$ cat config.mk
export PLATFORM = ihp-sg13g2
export DESIGN_NAME = opb_regbank_snap_simulink2ppc_flat
export DESIGN_NICKNAME = d
export VERILOG_FILES = /design/src/rtl/opb_regbank_snap_simulink2ppc_if.sv /design/src/rtl/opb_regbank_snap_simulink2ppc.sv /design/src/flat_wrapper.sv
export SDC_FILE = /design/constraint.sdc
export NUM_CORES = 1
export LEC_CHECK = 0
export ABC_AREA = 1
export BUFFER_PORTS_ARGS = -buffer_cell sg13g2_buf_4
export CAP_MARGIN = 20
export CORE_ASPECT_RATIO = 1.2
export CORE_MARGIN = 24
export CORE_UTILIZATION = 30
export DETAILED_ROUTE_END_ITERATION = 16
export GPL_ROUTABILITY_DRIVEN = 0
export REMOVE_ABC_BUFFERS = 1
export SYNTH_ARGS = -nofsm -noshare
export SYNTH_HDL_FRONTEND = slang
export SYNTH_SLANG_ARGS = --single-unit
$ cat constraint.sdc
create_clock -name OPB_Clk -period 2.1 [get_ports OPB_Clk]
set_clock_uncertainty 0.15 [all_clocks]
set_input_delay 0.42 -clock OPB_Clk [delete_from_list [all_inputs] [get_ports OPB_Clk]]
set_output_delay 0.42 -clock OPB_Clk [all_outputs]
set_load 0.005 [all_outputs]
$ cat src/rtl/opb_regbank_snap_simulink2ppc_if.sv
// OPB slave-side bus bundle for opb_regbank_snap_simulink2ppc.
// OPB is big-endian: OPB bit k appears here as bit [W-1-k], so BE[3] is OPB_BE[0] and DBus[31] is OPB_DBus[0].
interface opb_regbank_snap_simulink2ppc_if #(
    parameter int C_OPB_AWIDTH = 32,
    parameter int C_OPB_DWIDTH = 32
);
    logic [C_OPB_AWIDTH-1:0]   OPB_ABus;
    logic [C_OPB_DWIDTH/8-1:0] OPB_BE;
    logic [C_OPB_DWIDTH-1:0]   OPB_DBus;
    logic                      OPB_RNW;
    logic                      OPB_select;
    logic                      OPB_seqAddr;
    logic [C_OPB_DWIDTH-1:0]   Sl_DBus;
    logic                      Sl_xferAck;
    logic                      Sl_errAck;
    logic                      Sl_retry;
    logic                      Sl_toutSup;

    modport master (
        output OPB_ABus, OPB_BE, OPB_DBus, OPB_RNW, OPB_select, OPB_seqAddr,
        input  Sl_DBus, Sl_xferAck, Sl_errAck, Sl_retry, Sl_toutSup
    );

    modport slave (
        input  OPB_ABus, OPB_BE, OPB_DBus, OPB_RNW, OPB_select, OPB_seqAddr,
        output Sl_DBus, Sl_xferAck, Sl_errAck, Sl_retry, Sl_toutSup
    );
endinterface

$ cat src/rtl/opb_regbank_snap_simulink2ppc.sv
// Multi-channel OPB register bank with armed one-shot / continuous atomic snapshot capture.
// Optional capture timestamp: define OPB_REGBANK_TSTAMP_EN to add the free-running counter and TSTAMP register.
module opb_regbank_snap_simulink2ppc #(
    parameter logic [31:0] C_BASEADDR   = 32'h0100_0800,
    parameter logic [31:0] C_HIGHADDR   = 32'h0100_08FF,
    parameter int          C_OPB_AWIDTH = 32,
    parameter int          C_OPB_DWIDTH = 32,
    parameter int          C_NUM_CH     = 4,
    parameter int          C_CH_WIDTH   = 32
) (
    input  logic                           OPB_Clk,
    input  logic                           OPB_Rst_n,
    opb_regbank_snap_simulink2ppc_if.slave opb,
    input  logic [C_NUM_CH*C_CH_WIDTH-1:0] user_data_in,
    input  logic                           user_valid,
    output logic                           snap_done
);
    localparam int WORD_W = C_OPB_AWIDTH - 2;
    localparam logic [WORD_W-1:0] W_CTRL   = WORD_W'(0);
    localparam logic [WORD_W-1:0] W_STAT   = WORD_W'(1);
    localparam logic [WORD_W-1:0] W_TSTAMP = WORD_W'(2);
    localparam logic [WORD_W-1:0] W_CH0    = WORD_W'(4);

    logic [C_OPB_AWIDTH-1:0] offset;
    logic [WORD_W-1:0]       word;
    logic                    in_range, hit, rd_hit, wr_hit, ctrl_wr;
    logic [C_OPB_DWIDTH-1:0] rd_data;

    logic                  armed, cont_mode, snap_valid, capture;
    logic [15:0]           count;
    logic [C_CH_WIDTH-1:0] ch [C_NUM_CH];

    assign offset   = opb.OPB_ABus - C_BASEADDR;
    assign word     = offset[C_OPB_AWIDTH-1:2];
    assign in_range = (opb.OPB_ABus >= C_BASEADDR) && (opb.OPB_ABus <= C_HIGHADDR);
    assign hit      = opb.OPB_select && in_range && !opb.Sl_xferAck;
    assign rd_hit   = hit && opb.OPB_RNW;
    assign wr_hit   = hit && !opb.OPB_RNW;
    assign ctrl_wr  = wr_hit && (word == W_CTRL) && opb.OPB_BE[0];
    assign capture  = user_valid && (armed || cont_mode);

    assign opb.Sl_errAck  = 1'b0;
    assign opb.Sl_retry   = 1'b0;
    assign opb.Sl_toutSup = 1'b0;

`ifdef OPB_REGBANK_TSTAMP_EN
    logic [31:0] cycle_cnt, tstamp;

    always_ff @(posedge OPB_Clk or negedge OPB_Rst_n) begin
        if (!OPB_Rst_n) begin
            cycle_cnt <= '0;
            tstamp    <= '0;
        end else begin
            cycle_cnt <= cycle_cnt + 32'd1;
            if (capture) tstamp <= cycle_cnt;
        end
    end
`endif

    always_comb begin
        // NOTE: default every output first so no path through the mux can infer a latch.
        rd_data = '0;
        if (word == W_CTRL) begin
            rd_data = {30'b0, cont_mode, armed};
        end else if (word == W_STAT) begin
            rd_data = {count, 14'b0, snap_valid, armed};
        end else if (word == W_TSTAMP) begin
`ifdef OPB_REGBANK_TSTAMP_EN
            rd_data = tstamp;
`endif
        end else begin
            for (int i = 0; i < C_NUM_CH; i++) begin
                if (word == W_CH0 + WORD_W'(i)) rd_data[C_CH_WIDTH-1:0] = ch[i];
            end
        end
    end

    // Data is registered alongside the ack, so a capture on the same edge is not yet visible.
    always_ff @(posedge OPB_Clk or negedge OPB_Rst_n) begin
        // NOTE: sequential state uses non-blocking assignments so every flop samples pre-edge values.
        if (!OPB_Rst_n) begin
            opb.Sl_xferAck <= 1'b0;
            opb.Sl_DBus    <= '0;
        end else begin
            opb.Sl_xferAck <= hit;
            opb.Sl_DBus    <= rd_hit ? rd_data : '0;
        end
    end

    // An arm write issued alongside a capture takes priority for armed/snap_valid.
    always_ff @(posedge OPB_Clk or negedge OPB_Rst_n) begin
        if (!OPB_Rst_n) begin
            armed      <= 1'b0;
            cont_mode  <= 1'b0;
            snap_valid <= 1'b0;
            snap_done  <= 1'b0;
            count      <= '0;
            // NOTE: this is a small flop array, not RAM, so it is cleared to keep stale data from software.
            for (int i = 0; i < C_NUM_CH; i++) ch[i] <= '0;
        end else begin
            snap_done <= capture;
            if (capture) begin
                for (int i = 0; i < C_NUM_CH; i++) ch[i] <= user_data_in[i*C_CH_WIDTH +: C_CH_WIDTH];
                count      <= count + 16'd1;
                snap_valid <= 1'b1;
                if (!cont_mode) armed <= 1'b0;
            end
            if (ctrl_wr) begin
                cont_mode <= opb.OPB_DBus[1];
                if (opb.OPB_DBus[0]) begin
                    armed      <= 1'b1;
                    snap_valid <= 1'b0;
                end
            end
        end
    end

    logic unused_bits;
    assign unused_bits = &{1'b0, opb.OPB_seqAddr, offset[1:0],
                           opb.OPB_BE[C_OPB_DWIDTH/8-1:1], opb.OPB_DBus[C_OPB_DWIDTH-1:2]};
endmodule

$ cat src/flat_wrapper.sv
// flat-port wrapper written by rule: the top's interface ports become plain ports
module opb_regbank_snap_simulink2ppc_flat 
#(
    parameter logic [31:0] C_BASEADDR   = 32'h0100_0800,
    parameter logic [31:0] C_HIGHADDR   = 32'h0100_08FF,
    parameter int          C_OPB_AWIDTH = 32,
    parameter int          C_OPB_DWIDTH = 32,
    parameter int          C_NUM_CH     = 4,
    parameter int          C_CH_WIDTH   = 32
)
  (OPB_Clk, OPB_Rst_n, user_data_in, user_valid, snap_done, opb_OPB_ABus, opb_OPB_BE, opb_OPB_DBus, opb_OPB_RNW, opb_OPB_select, opb_OPB_seqAddr, opb_Sl_DBus, opb_Sl_xferAck, opb_Sl_errAck, opb_Sl_retry, opb_Sl_toutSup);
  opb_regbank_snap_simulink2ppc_if #(.C_OPB_AWIDTH(C_OPB_AWIDTH), .C_OPB_DWIDTH(C_OPB_DWIDTH)) opb_i ();
  input  logic OPB_Clk;
  input  logic OPB_Rst_n;
  input  logic [C_NUM_CH*C_CH_WIDTH-1:0] user_data_in;
  input  logic user_valid;
  output logic snap_done;
  input wire logic [$bits(opb_i.OPB_ABus)-1:0] opb_OPB_ABus;
  input wire logic [$bits(opb_i.OPB_BE)-1:0] opb_OPB_BE;
  input wire logic [$bits(opb_i.OPB_DBus)-1:0] opb_OPB_DBus;
  input wire logic [$bits(opb_i.OPB_RNW)-1:0] opb_OPB_RNW;
  input wire logic [$bits(opb_i.OPB_select)-1:0] opb_OPB_select;
  input wire logic [$bits(opb_i.OPB_seqAddr)-1:0] opb_OPB_seqAddr;
  output wire logic [$bits(opb_i.Sl_DBus)-1:0] opb_Sl_DBus;
  output wire logic [$bits(opb_i.Sl_xferAck)-1:0] opb_Sl_xferAck;
  output wire logic [$bits(opb_i.Sl_errAck)-1:0] opb_Sl_errAck;
  output wire logic [$bits(opb_i.Sl_retry)-1:0] opb_Sl_retry;
  output wire logic [$bits(opb_i.Sl_toutSup)-1:0] opb_Sl_toutSup;
  assign opb_i.OPB_ABus = opb_OPB_ABus;
  assign opb_i.OPB_BE = opb_OPB_BE;
  assign opb_i.OPB_DBus = opb_OPB_DBus;
  assign opb_i.OPB_RNW = opb_OPB_RNW;
  assign opb_i.OPB_select = opb_OPB_select;
  assign opb_i.OPB_seqAddr = opb_OPB_seqAddr;
  assign opb_Sl_DBus = opb_i.Sl_DBus;
  assign opb_Sl_xferAck = opb_i.Sl_xferAck;
  assign opb_Sl_errAck = opb_i.Sl_errAck;
  assign opb_Sl_retry = opb_i.Sl_retry;
  assign opb_Sl_toutSup = opb_i.Sl_toutSup;
  opb_regbank_snap_simulink2ppc #(.C_BASEADDR(C_BASEADDR), .C_HIGHADDR(C_HIGHADDR), .C_OPB_AWIDTH(C_OPB_AWIDTH), .C_OPB_DWIDTH(C_OPB_DWIDTH), .C_NUM_CH(C_NUM_CH), .C_CH_WIDTH(C_CH_WIDTH)) u_core (.OPB_Clk(OPB_Clk), .OPB_Rst_n(OPB_Rst_n), .opb(opb_i), .user_data_in(user_data_in), .user_valid(user_valid), .snap_done(snap_done));
endmodule
* Word level (Yosys, flattened, before mapping)
Index checks and enable logic that the tools add are counted.
** Word-level totals
- Bits in registers :: 181
- Input port bits :: 202
- Output and inout bits :: 37
- Logic and storage cells :: 48
** Operators by class
- Add/sub/neg operators :: 2
- Order comparisons :: 2
- Equality and inequality tests :: 6
- Muxes and demuxes :: 15
- Reductions and logical operators :: 12
** Operator list (number)
- 32-bit two-way mux :: 8
- 30-bit by 3-bit equality test with 1-bit output (second input constant) :: 4
- 32-bit by 25-bit >= comparator with 1-bit output (second input constant) :: 1
- 32-bit by 25-bit less-or-equal comparator with 1-bit output (second input constant) :: 1
- 32-bit by 25-bit subtractor with 32-bit output (second input constant) :: 1
- 30-bit by 1-bit equality test with 1-bit output (second input constant) :: 1
- 30-bit by 2-bit equality test with 1-bit output (second input constant) :: 1
- 30-bit zero test :: 1
- 16-bit by 1-bit adder with 16-bit output (second input constant) :: 1
- 1-bit logical AND :: 8
- 1-bit two-way mux :: 7
- 1-bit zero test :: 2
- 1-bit logical OR :: 1

* Logic depth before layout (Yosys ltp)
Gate-level depths: netlist (run 1).
- Depth after elaboration :: 10
- Depth in mapped cells :: 15
- Mapped depth without buffers :: 13

* Worst setup path after synthesis (run 1)
Ideal clock, no wire load.
- Path kind :: input to register
- Start :: input opb_OPB_ABus[16]
- End :: register u_core.opb.Sl_DBus[1] (netlist name)
- Setup time :: 0.127 ns
- Arrival :: 1.406 ns
- Data required time :: 1.823 ns
- Slack :: 0.417 ns
- Stages :: 13
- Buffers on the path :: 2
- Path through :: nor2_1 -> inv_1 -> nor4_1 -> nand2_1 -> nor2_1 -> inv_1 -> nor2_1 -> buf_4 -> buf_4 -> nand3_1 -> o21ai_1 -> nor2_1 -> a21oi_1
** Between the ends
- Word-level cells in the longest chain between the ends :: 10
- Elaborated cells on any way between the ends :: 22
- Classes of those cells :: add/sub (1); order compare (2); eq/ne (6); mux (8); reduce/logical (5)
** Ends and longest elaborated chain
- from (decl) :: line flat_wrapper.sv:18 : input wire logic [$bits(opb_i.OPB_ABus)-1:0] opb_OPB_ABus;
- 32-bit by 25-bit subtractor with 32-bit output :: line opb_regbank_snap_simulink2ppc.sv:33 : assign offset = opb.OPB_ABus - C_BASEADDR;
- 30-bit by 3-bit equality test with 1-bit output :: line opb_regbank_snap_simulink2ppc.sv:73 : if (word == W_CH0 + WORD_W'(i)) rd_data[C_CH_WIDTH-1:0] = ch[i];
- 32-bit two-way mux (4 in series) :: line opb_regbank_snap_simulink2ppc.sv:73
- 32-bit two-way mux :: line opb_regbank_snap_simulink2ppc.sv:67 : end else if (word == W_TSTAMP) begin
- 32-bit two-way mux :: line opb_regbank_snap_simulink2ppc.sv:65 : end else if (word == W_STAT) begin
- 32-bit two-way mux :: line opb_regbank_snap_simulink2ppc.sv:63 : if (word == W_CTRL) begin
- 32-bit two-way mux * :: line opb_regbank_snap_simulink2ppc.sv:86 : opb.Sl_DBus <= rd_hit ? rd_data : '0;
Mark *: on every way between the ends. The rest lies on a longest branch, timed or not.
A chain may end at the register's enable or synchronous reset.

* Worst setup path in the final report (run 1)
- Start :: input opb_OPB_ABus[16]
- End :: register u_core.opb.Sl_DBus[6] (netlist name)
** Between the ends
- Word-level cells in the longest chain between the ends :: 10
- Elaborated cells on any way between the ends :: 22
- Classes of those cells :: add/sub (1); order compare (2); eq/ne (6); mux (8); reduce/logical (5)
** Ends and longest elaborated chain (line)
- 32-bit by 25-bit subtractor with 32-bit output :: opb_regbank_snap_simulink2ppc.sv:33
- 30-bit by 3-bit equality test with 1-bit output :: opb_regbank_snap_simulink2ppc.sv:73
- 32-bit two-way mux (4 in series) :: opb_regbank_snap_simulink2ppc.sv:73
- 32-bit two-way mux :: opb_regbank_snap_simulink2ppc.sv:67
- 32-bit two-way mux :: opb_regbank_snap_simulink2ppc.sv:65
- 32-bit two-way mux :: opb_regbank_snap_simulink2ppc.sv:63
- 32-bit two-way mux * :: opb_regbank_snap_simulink2ppc.sv:86
Marks and branches as above.

==> qor.txt, run 1 <==
outcome: finished, violations left
violated checks: max-fanout violations
Worst-Skew Late Latency: 0.39 ns
Synth top cells by count: dfrbpq_1 (181), mux2_1 (125), nor2b_1 (79), nand3_1 (74), nor2_1 (52)
Finished Layout Cells: 1036
Rows: 63
max-fanout violation count: 1
largest net degree at the start of global routing: 17
delay-heaviest family, CP: simple AND/OR/NAND/NOR gates
Hold Buf Count CTS: 0
hold_ws: 0.07513 ns
CP Data Arrival Time: 1.87 ns
CTS resizes: 0
Area growth, synth to finish: 36.13%
leading area contributor after synthesis: dfrbpq_1
CTS sink count: 181
Worst-Margin Slew: 0.2803 ns
Final Hold Vio Count: 0
core area: 47780 um^2
relative slew slack: 88.82%
TritonCTS clock tree: done
period utilisation layout: 85.31%
worst hold path class: in -> reg
fill count: 2866
crit-path cells: buf_4 -> nor2_1 -> inv_1 -> nor4_1 -> nand2_1 -> nor3_1 -> buf_2 -> nand2_1 -> buf_1 -> nor2b_1 -> nor3_1 -> a21oi_1
clock slew seen by the registers of the worst setup and hold paths: 0.03 ns
fin. max-slew vios: 0
Worst VDD drop: 7698 uV
# IOs: 239
Synth area leaders: dfrbpq_1 (61%), mux2_1 (16%), nor2b_1 (4.9%)
Cells after DPL: 961
dpl hpwl: 26970 um
starting density of the core: 30.42%
initial antenna violation count: 0
Worst Path Max Fanout: 5
Final Net Count: 1229
Overall Global Routing Usage: 6.115%
Hold Path Stages: 2
GRT Residual Overflow: 0
DRC Markers: 0
Mapped Avg Cell Area: 20.79 um^2
Die Y: 289.1 um
Die Area: 71970 um^2
CTS buffer count: 49
Period minus WS final: 1.792 ns
#FFs+latches synth: 181
CTS Root Buffer Type: buf_8
Main synth FF type: dfrbpq_1
unrepaired setup endpoints after global routing: false
vias in the first global route: 6294
worst reg-to-reg path cell count: 6
Post-DRT Antenna Nets: 0
Post-CTS Setup Inserts: 0
Pleak: 1899 nW
DRT Pass-1 Iters: 4
Die Wd: 248.9 um
post-synth cell types: 26
most frequent cell after synthesis: dfrbpq_1
CP max stage delay: 0.20 ns
# setup viols final: 0
Post-Route WL: 33490 um
cell area after synthesis: 14540 um^2
ant diodes: 0
routed length per instance: 32.32 um
critical path class: in -> reg
Worst Path Buf+Inv: 4
PD cells: 418.7 nW/um^2
CP endpoint kind: register
Syn Inst Count: 699
Req. time, crit path: 2.18 ns
Clock Path Buffers: 3
via count: 5771
CP startpoint kind: input port
Tapcells: 0
DRT iter0 DRCs: 291
sequential element share of the synthesized area: 61.00%
CP Depth: 12
FMAX: 558.2 MHz
Synthesis Warnings: 1
total power: 8.285 mW
vias per cell: 5.570
share of cells above drive strength 1: 27.41%
H-tree depth: 5
Yosys top cell area share: 61.00%
first-pass GRT wire length: 48600 um
MaxCap Viol Count: 0
input/output buffers: 199
Slowest cell on crit path: nand2_1
through the flow:
stage / setup WS (ns) / instance area [um^2] / TNS (ns) / util [%]
floorplan: -4.042 / 14190 / -573.25 / -
global placement: 0.04261 / 17980 / 0 / 37.62
detailed placement: -0.04938 / 17980 / -0.1181 / 37.62
CTS: 0.2980 / 19540 / 0 / 40.90
global route: 0.1130 / 19790 / 0 / 41.41
finish: 0.3085 / 19790 / 0 / 41.41
per-layer routing:
metal   part of all wire (%)  wire length [um]  vias to the layer above  global-route usage, %
Metal1                     -                 -                     3169                      -
Metal2                    54             17990                     2552                  14.87
Metal3                    45             14990                       50                  9.985
Metal4                   1.5               504                        0                0.06527
Metal5                     0                 0                        -                      0
worst register-to-register path: cells and delay by family (launching register included):
family / cells / stage delay, ns
buffers and inverters: 4 / 0.84
AO/OA/AOI/OAI: 1 / 0.22
multiplexers: 1 / 0.21
flip-flops: 1 / 0.20
layout by cell type (no fill, tap or decap), drive strengths merged:
master,Yosys,layout
tielo,1,3
inv,20,31
dfrbpq,181,181
nand3,74,74
nor3,30,30
a21oi,25,25
o21ai,7,7
xnor2,6,6
nor2b,80,80
nor2,53,53
xor2,5,5
nand2b,3,3
a21o,1,1
nor4,2,2
nand2,39,39
mux2,125,125
and2,2,2
dlygate4sd3,0,15
buf,43,352
nand4,2,2
final cells by class:
type | count | area (um^2) | share of cell area [%]
Sequential cell | 181 | 8867 | 44.81
Clock inverter | 11 | 59.88 | 0.3026
Tie cell | 3 | 21.77 | 0.1100
Clock buffer | 49 | 1504 | 7.602
Timing Repair Buffer | 318 | 4030 | 20.37
Inverter | 20 | 114.3 | 0.5777
Multi-Input combinational cell | 454 | 5189 | 26.23
registers in the layout, indices dropped and copies added, names as in the netlist:
register               cells
u_core.count              16
u_core.snap_valid          1
u_core.cont_mode           1
u_core.ch                128
u_core.opb.Sl_DBus        32
u_core.snap_done           1
u_core.armed               1
u_core.opb.Sl_xferAck      1
final timing paths:
check / startpoint / endpoint / slack [ns]
worst max-delay path: opb_OPB_ABus[16] / u_core.opb.Sl_DBus[6]$_DFF_PN0_ / 0.31
worst max register to register: u_core.cont_mode$_DFFE_PN0P_ / u_core.ch[118]$_DFFE_PN0P_ / 0.38
max in group asynchronous: OPB_Rst_n / u_core.ch[76]$_DFFE_PN0P_ / 1.05
min in group asynchronous: OPB_Rst_n / u_core.ch[7]$_DFFE_PN0P_ / 0.14
worst min-delay path: user_data_in[53] / u_core.ch[85]$_DFFE_PN0P_ / 0.08
worst min register to register: u_core.count[15]$_DFFE_PN0P_ / u_core.count[15]$_DFFE_PN0P_ / 0.13
report_power, final:
| group | switching [mW] | internal [mW] |
|---|---|---|
| Combinational | 0.0867 | 0.173 |
| Clock | 1.10 | 2.28 |
| Sequential | 0.00000000170 | 4.65 |
logic make-up (layout without fill, tap and decap cells):
| group | Yosys count | count (layout) | share of synthesized area [%] |
|---|---|---|---|
| and+or+nand+nor | 285 | 285 | 16.91 |
| AOI/OAI and AO/OA | 33 | 33 | 2.085 |
| xor gates and xnor gates | 11 | 11 | 1.098 |
| DFF | 181 | 181 | 61.00 |
| other | 1 | 3 | 0.04993 |
| muxes | 125 | 125 | 15.60 |
| buffers and inverters | 63 | 398 | 3.246 |
No activity file was read; power rests on OpenSTA's default activity.
==> run 2, diff against run 1 <==
--- a/config.mk
+++ b/config.mk
@@ -10,7 +10,7 @@
 export CAP_MARGIN = 20
 export CORE_ASPECT_RATIO = 1.2
 export CORE_MARGIN = 24
-export CORE_UTILIZATION = 30
+export CORE_UTILIZATION = 35
 export DETAILED_ROUTE_END_ITERATION = 16
 export GPL_ROUTABILITY_DRIVEN = 0
 export REMOVE_ABC_BUFFERS = 1
==> qor.txt, run 2 (synthesis results as in run 1) <==
outcome: finished, violations left
violated checks: max-fanout violations
Rows: 58
commonest non-fill, non-tap cell in the layout: buf_4
# setup viols final: 0
routed length per instance: 32.03 um
CTS buffer count: 49
Post-Route WL: 32700 um
relative slew slack: 87.91%
starting density of the core: 35.69%
FMAX: 558.1 MHz
CP Data Arrival Time: 1.90 ns
R2R Setup Slk: 0.31 ns
Comb pwr share: 2.9%
Hold EP: u_core.ch[104]$_DFFE_PN0P_
DRT Pass-1 Iters: 4
Final Hold Vio Count: 0
Die Y: 271.2 um
sequential share of power: 56.2%
Final Net Count: 1214
Clock Path Buffers: 3
clock slew seen by the registers of the worst setup and hold paths: 0.03 ns
Internal Power: 7.078 mW
Die Wd: 234.0 um
pre-CTS setup slack: 0.04823 ns
Tapcells: 0
TritonCTS clock tree: done
# IOs: 239
Clk network pwr share: 40.9%
Die Area: 63480 um^2
CTS sink count: 181
Hold Path Stages: 3
DRT iter0 DRCs: 325
H-tree depth: 5
first-pass GRT wire length: 47890 um
CTS Root Buffer Type: buf_8
core area: 40730 um^2
share of cells above drive strength 1: 27.72%
GRT Residual Overflow: 0
CTS resizes: 0
Post-CTS Setup Inserts: 0
input/output buffers: 199
worst reg-to-reg path cell count: 6
Worst-Skew Late Latency: 0.37 ns
largest net degree at the start of global routing: 17
largest registers: u_core.ch x128, u_core.opb.Sl_DBus x32, u_core.count x16
NetSw: 1.189 mW
Final WS setup: 0.3082 ns
period utilisation layout: 85.32%
Worst Path Max Fanout: 8
PD cells: 422.0 nW/um^2
via count: 5767
Largest register FFs: 128
worst hold path class: in -> reg
Post-DRT Antenna Nets: 0
Reg with most FFs: u_core.ch
unrepaired setup endpoints after global routing: false
Worst-Margin Slew: 0.3032 ns
MaxCap Viol Count: 0
Worst VDD drop: 5194 uV
DRC Markers: 0
vias per cell: 5.648
ant diodes: 0
critical path class: reg -> reg
Pleak: 1479 nW
Req. time, crit path: 2.20 ns
initial antenna violation count: 0
vias in the first global route: 6364
HP Start: user_data_in[8]
fin. max-slew vios: 0
Period minus WS final: 1.792 ns
Hold Buf Count CTS: 0
dpl hpwl: 25900 um
hold_ws: 0.07295 ns
CP startpoint kind: register
Area growth, synth to finish: 34.78%
CP endpoint kind: register
TNS Setup: 0 ns
reg2reg start: u_core.cont_mode$_DFFE_PN0P_
RR Endpoint: u_core.ch[49]$_DFFE_PN0P_
switching share of power: 14.38%
most frequent cells in the layout: buf_4 (209), dfrbpq_1 (181), mux2_1 (125)
max-fanout violation count: 1
Overall Global Routing Usage: 6.843%
## run 2: cell types whose count changed in the layout (fill, tap and decap cells not counted)
cell           previous run  this run
dlygate4sd3_1            15         0
buf_4                   205       209
buf_2                    18        11
buf_8                    37        39
buf_1                    76        77
## run 2: worst max-delay path: stages (launching register included)
cell	delay, ns
dfrbpq_1	0.19
o21ai_1	0.26
buf_4	0.23
buf_1	0.18
buf_1	0.23
buf_1	0.23
mux2_1	0.20
## run 2: worst max-delay path by stage
stage | start | endpoint | slack, ns | depth (start not counted)
2_1_floorplan | u_core.cont_mode$_DFFE_PN0P_ | u_core.count[15]$_DFFE_PN0P_ | -4.04 | 6
6_report | u_core.cont_mode$_DFFE_PN0P_ | u_core.ch[49]$_DFFE_PN0P_ | 0.31 | 6
4_1_cts | u_core.cont_mode$_DFFE_PN0P_ | u_core.ch[57]$_DFFE_PN0P_ | 0.24 | 6
5_1_grt | u_core.cont_mode$_DFFE_PN0P_ | u_core.ch[25]$_DFFE_PN0P_ | 0.14 | 6
3_5_place_dp | opb_OPB_ABus[13] | u_core.opb.Sl_DBus[8]$_DFF_PN0_ | 0.05 | 12
3_3_place_gp | opb_OPB_ABus[15] | u_core.opb.Sl_DBus[8]$_DFF_PN0_ | 0.07 | 12
## run 2: power groups by stage
stage / Clock (mW) / Combinational (mW) / Sequential (mW)
5_1_grt: 3.57 / 0.258 / 4.64
3_3_place_gp: 0 / 0.239 / 4.69
3_5_place_dp: 0 / 0.241 / 4.69
6_report: 3.38 / 0.239 / 4.65
4_1_cts: 3.42 / 0.242 / 4.64
2_1_floorplan: 0 / 0.00862 / 4.69
## run 2: routing by layer
| metal | wire (um) | global-route usage [%] |
|---|---|---|
| Metal3 | 15100 | 11.34 |
| Metal2 | 17250 | 16.56 |
| Metal4 | 350 | 0 |
| Metal5 | 0 | 0 |
## run 2: area by class of cell
cell class | count | area (um^2)
fill | 2287 | 21140
sequential | 181 | 8867
multi-input combinational | 454 | 5189
timing repair buffer | 303 | 3834
clock buffer | 49 | 1504
inverter | 20 | 114.3
clock inverter | 11 | 59.88
tie | 3 | 21.77
## run 2: metrics by stage
stage	power, mW	instances	cell area, um^2	utilization [%]
2_1_floorplan	4.698	658	14190	-
3_3_place_gp	4.925	961	18030	44.26
3_5_place_dp	4.927	961	18030	44.26
4_1_cts	8.304	1021	19590	48.10
5_1_grt	8.471	1021	19590	48.10
6_report	8.268	1021	19590	48.10
==> run 3, diff against run 2 <==
--- a/config.mk
+++ b/config.mk
@@ -10,9 +10,10 @@
 export CAP_MARGIN = 20
 export CORE_ASPECT_RATIO = 1.2
 export CORE_MARGIN = 24
-export CORE_UTILIZATION = 35
+export CORE_UTILIZATION = 53
 export DETAILED_ROUTE_END_ITERATION = 16
 export GPL_ROUTABILITY_DRIVEN = 0
+export PLACE_DENSITY = 0.82
 export REMOVE_ABC_BUFFERS = 1
 export SYNTH_ARGS = -nofsm -noshare
 export SYNTH_HDL_FRONTEND = slang
==> qor.txt, run 3 (synthesis results as in run 1) <==
H-tree depth: 5
Tapcells: 0
Finished Layout Cells: 1020
initial antenna violation count: 0
Area growth, synth to finish: 34.30%
worst reg-to-reg path cell count: 8
Worst VDD drop: 4653 uV
Hold Buf Count CTS: 0
Slowest cell on crit path: buf_1
largest net degree at the start of global routing: 17
DP Area: 17960 um^2
GRT Residual Overflow: 0
commonest non-fill, non-tap cell in the layout: buf_4
MaxCap Viol Count: 0
Die Area: 45690 um^2
dpl hpwl: 24620 um
unrepaired setup endpoints after global routing: false
via count: 5948
Worst-Skew Late Latency: 0.37 ns
Clk network pwr share: 40.9%
NetSw: 1.180 mW
CP endpoint kind: register
reg2reg start: u_core.count[0]$_DFFE_PN0P_
Hold Path Stages: 2
CTS resizes: 0
Internal Power: 7.079 mW
R2R Setup Slk: 0.43 ns
clock slew seen by the registers of the worst setup and hold paths: 0.03 ns
violated checks: max-fanout violations
register area: 8867 um^2
CTS buffer count: 49
period utilisation layout: 85.52%
DRT iter0 DRCs: 275
ant diodes: 0
multi-input logic area: 5189 um^2
Period minus WS final: 1.796 ns
total power: 8.260 mW
Hold EP: u_core.ch[105]$_DFFE_PN0P_
Worst Path Buf+Inv: 5
Rows: 47
most frequent cells in the layout: buf_4 (206), dfrbpq_1 (181), mux2_1 (125)
share of cells above drive strength 1: 27.65%
CP startpoint kind: input port
Final Net Count: 1213
Clock Path Buffers: 3
Post-CTS Setup Inserts: 0
crit-path cells: buf_4 -> nor2_1 -> nand2_1 -> nor2_1 -> xnor2_1 -> nand2_1 -> nor2b_2 -> nand2_1 -> nor2b_1 -> buf_4 -> buf_8 -> buf_1 -> buf_1 -> nand2_1 -> a21oi_1
Overall Global Routing Usage: 9.204%
Post-DRT Antenna Nets: 0
critical path class: in -> reg
Reg with most FFs: u_core.ch
first-pass GRT wire length: 47000 um
Req. time, crit path: 2.19 ns
final std cell area, no fill: 19520 um^2
Worst Path Max Fanout: 8
switching share of power: 14.29%
largest registers: u_core.ch x128, u_core.opb.Sl_DBus x32, u_core.count x16
Worst-Margin Slew: 0.2491 ns
Cells after DPL: 960
DRT Pass-1 Iters: 4
Post-Route WL: 31320 um
delay-heaviest family, CP: simple AND/OR/NAND/NOR gates
input/output buffers: 199
TritonCTS clock tree: done
CTS sink count: 181
core area: 26780 um^2
outcome: finished, violations left
worst hold path class: in -> reg
DRC Markers: 0
CP Data Arrival Time: 1.89 ns
CP max stage delay: 0.18 ns
Die Y: 229.4 um
CTS Root Buffer Type: buf_8
PD cells: 423.1 nW/um^2
Final Hold Vio Count: 0
fin. max-slew vios: 0
# IOs: 239
most used cell, CP: nand2_1
starting density of the core: 54.28%
vias in the first global route: 6290
Comb pwr share: 2.9%
FMAX: 556.8 MHz
# setup viols final: 0
relative slew slack: 90.06%
fill count: 1098
RR Endpoint: u_core.count[15]$_DFFE_PN0P_
Largest register FFs: 128
HP Start: user_data_in[9]
routed length per instance: 30.71 um
sequential share of power: 56.2%
Pleak: 627.7 nW
vias per cell: 5.831
Die Wd: 199.2 um
max-fanout violation count: 1
[run 3: changes by cell type in the layout (fill, tap and decap cells not counted), sizes merged]
cell  delta
buf      -1
[run 3: worst max-delay path by stage]
stage	depth (start not counted)	slack, ns	from	end
floorplan	6	-4.04	u_core.cont_mode$_DFFE_PN0P_	u_core.count[15]$_DFFE_PN0P_
global placement	13	0.08	opb_OPB_ABus[16]	u_core.opb.Sl_DBus[30]$_DFF_PN0_
detailed placement	15	-0.06	opb_OPB_ABus[16]	u_core.opb.Sl_DBus[2]$_DFF_PN0_
CTS	15	0.31	opb_OPB_ABus[16]	u_core.opb.Sl_DBus[2]$_DFF_PN0_
global route	15	0.17	opb_OPB_ABus[15]	u_core.opb.Sl_DBus[2]$_DFF_PN0_
finish	15	0.30	opb_OPB_ABus[16]	u_core.opb.Sl_DBus[2]$_DFF_PN0_
[run 3: power groups by stage]
stage / clock (mW) / combinational [mW] / sequential [mW]
detailed placement: 0 / 0.239 / 4.69
floorplan: 0 / 0.00862 / 4.69
finish: 3.38 / 0.239 / 4.65
CTS: 3.40 / 0.240 / 4.64
global placement: 0 / 0.235 / 4.69
global route: 3.55 / 0.255 / 4.64
[run 3: cell type report]
type	count	area share [%]
sequential	181	45.42
clock buffer	49	7.705
multi-input combinational	454	26.58
clock inverter	11	0.3067
tie	3	0.1115
timing repair buffer	302	19.29
inverter	20	0.5856
[run 3: per-layer routing]
metal	global-route usage [%]	routed length [um]
Metal3	13.61	13160
Metal5	0	13
Metal2	24.18	17190
Metal4	0.2552	963
[run 3: metrics by stage]
stage                     hold WS (ns)  setup slack, ns  TNS (ns)  util (%)
after floorplan                 0.1106           -4.042   -573.25         -
after global placement          0.1221          0.08131         0     67.03
after detailed placement        0.1320         -0.05910   -0.1016     67.06
after CTS                      0.06583           0.3066         0     72.90
after global routing           0.04660           0.1652         0     72.90
final                          0.08673           0.3041         0     72.90
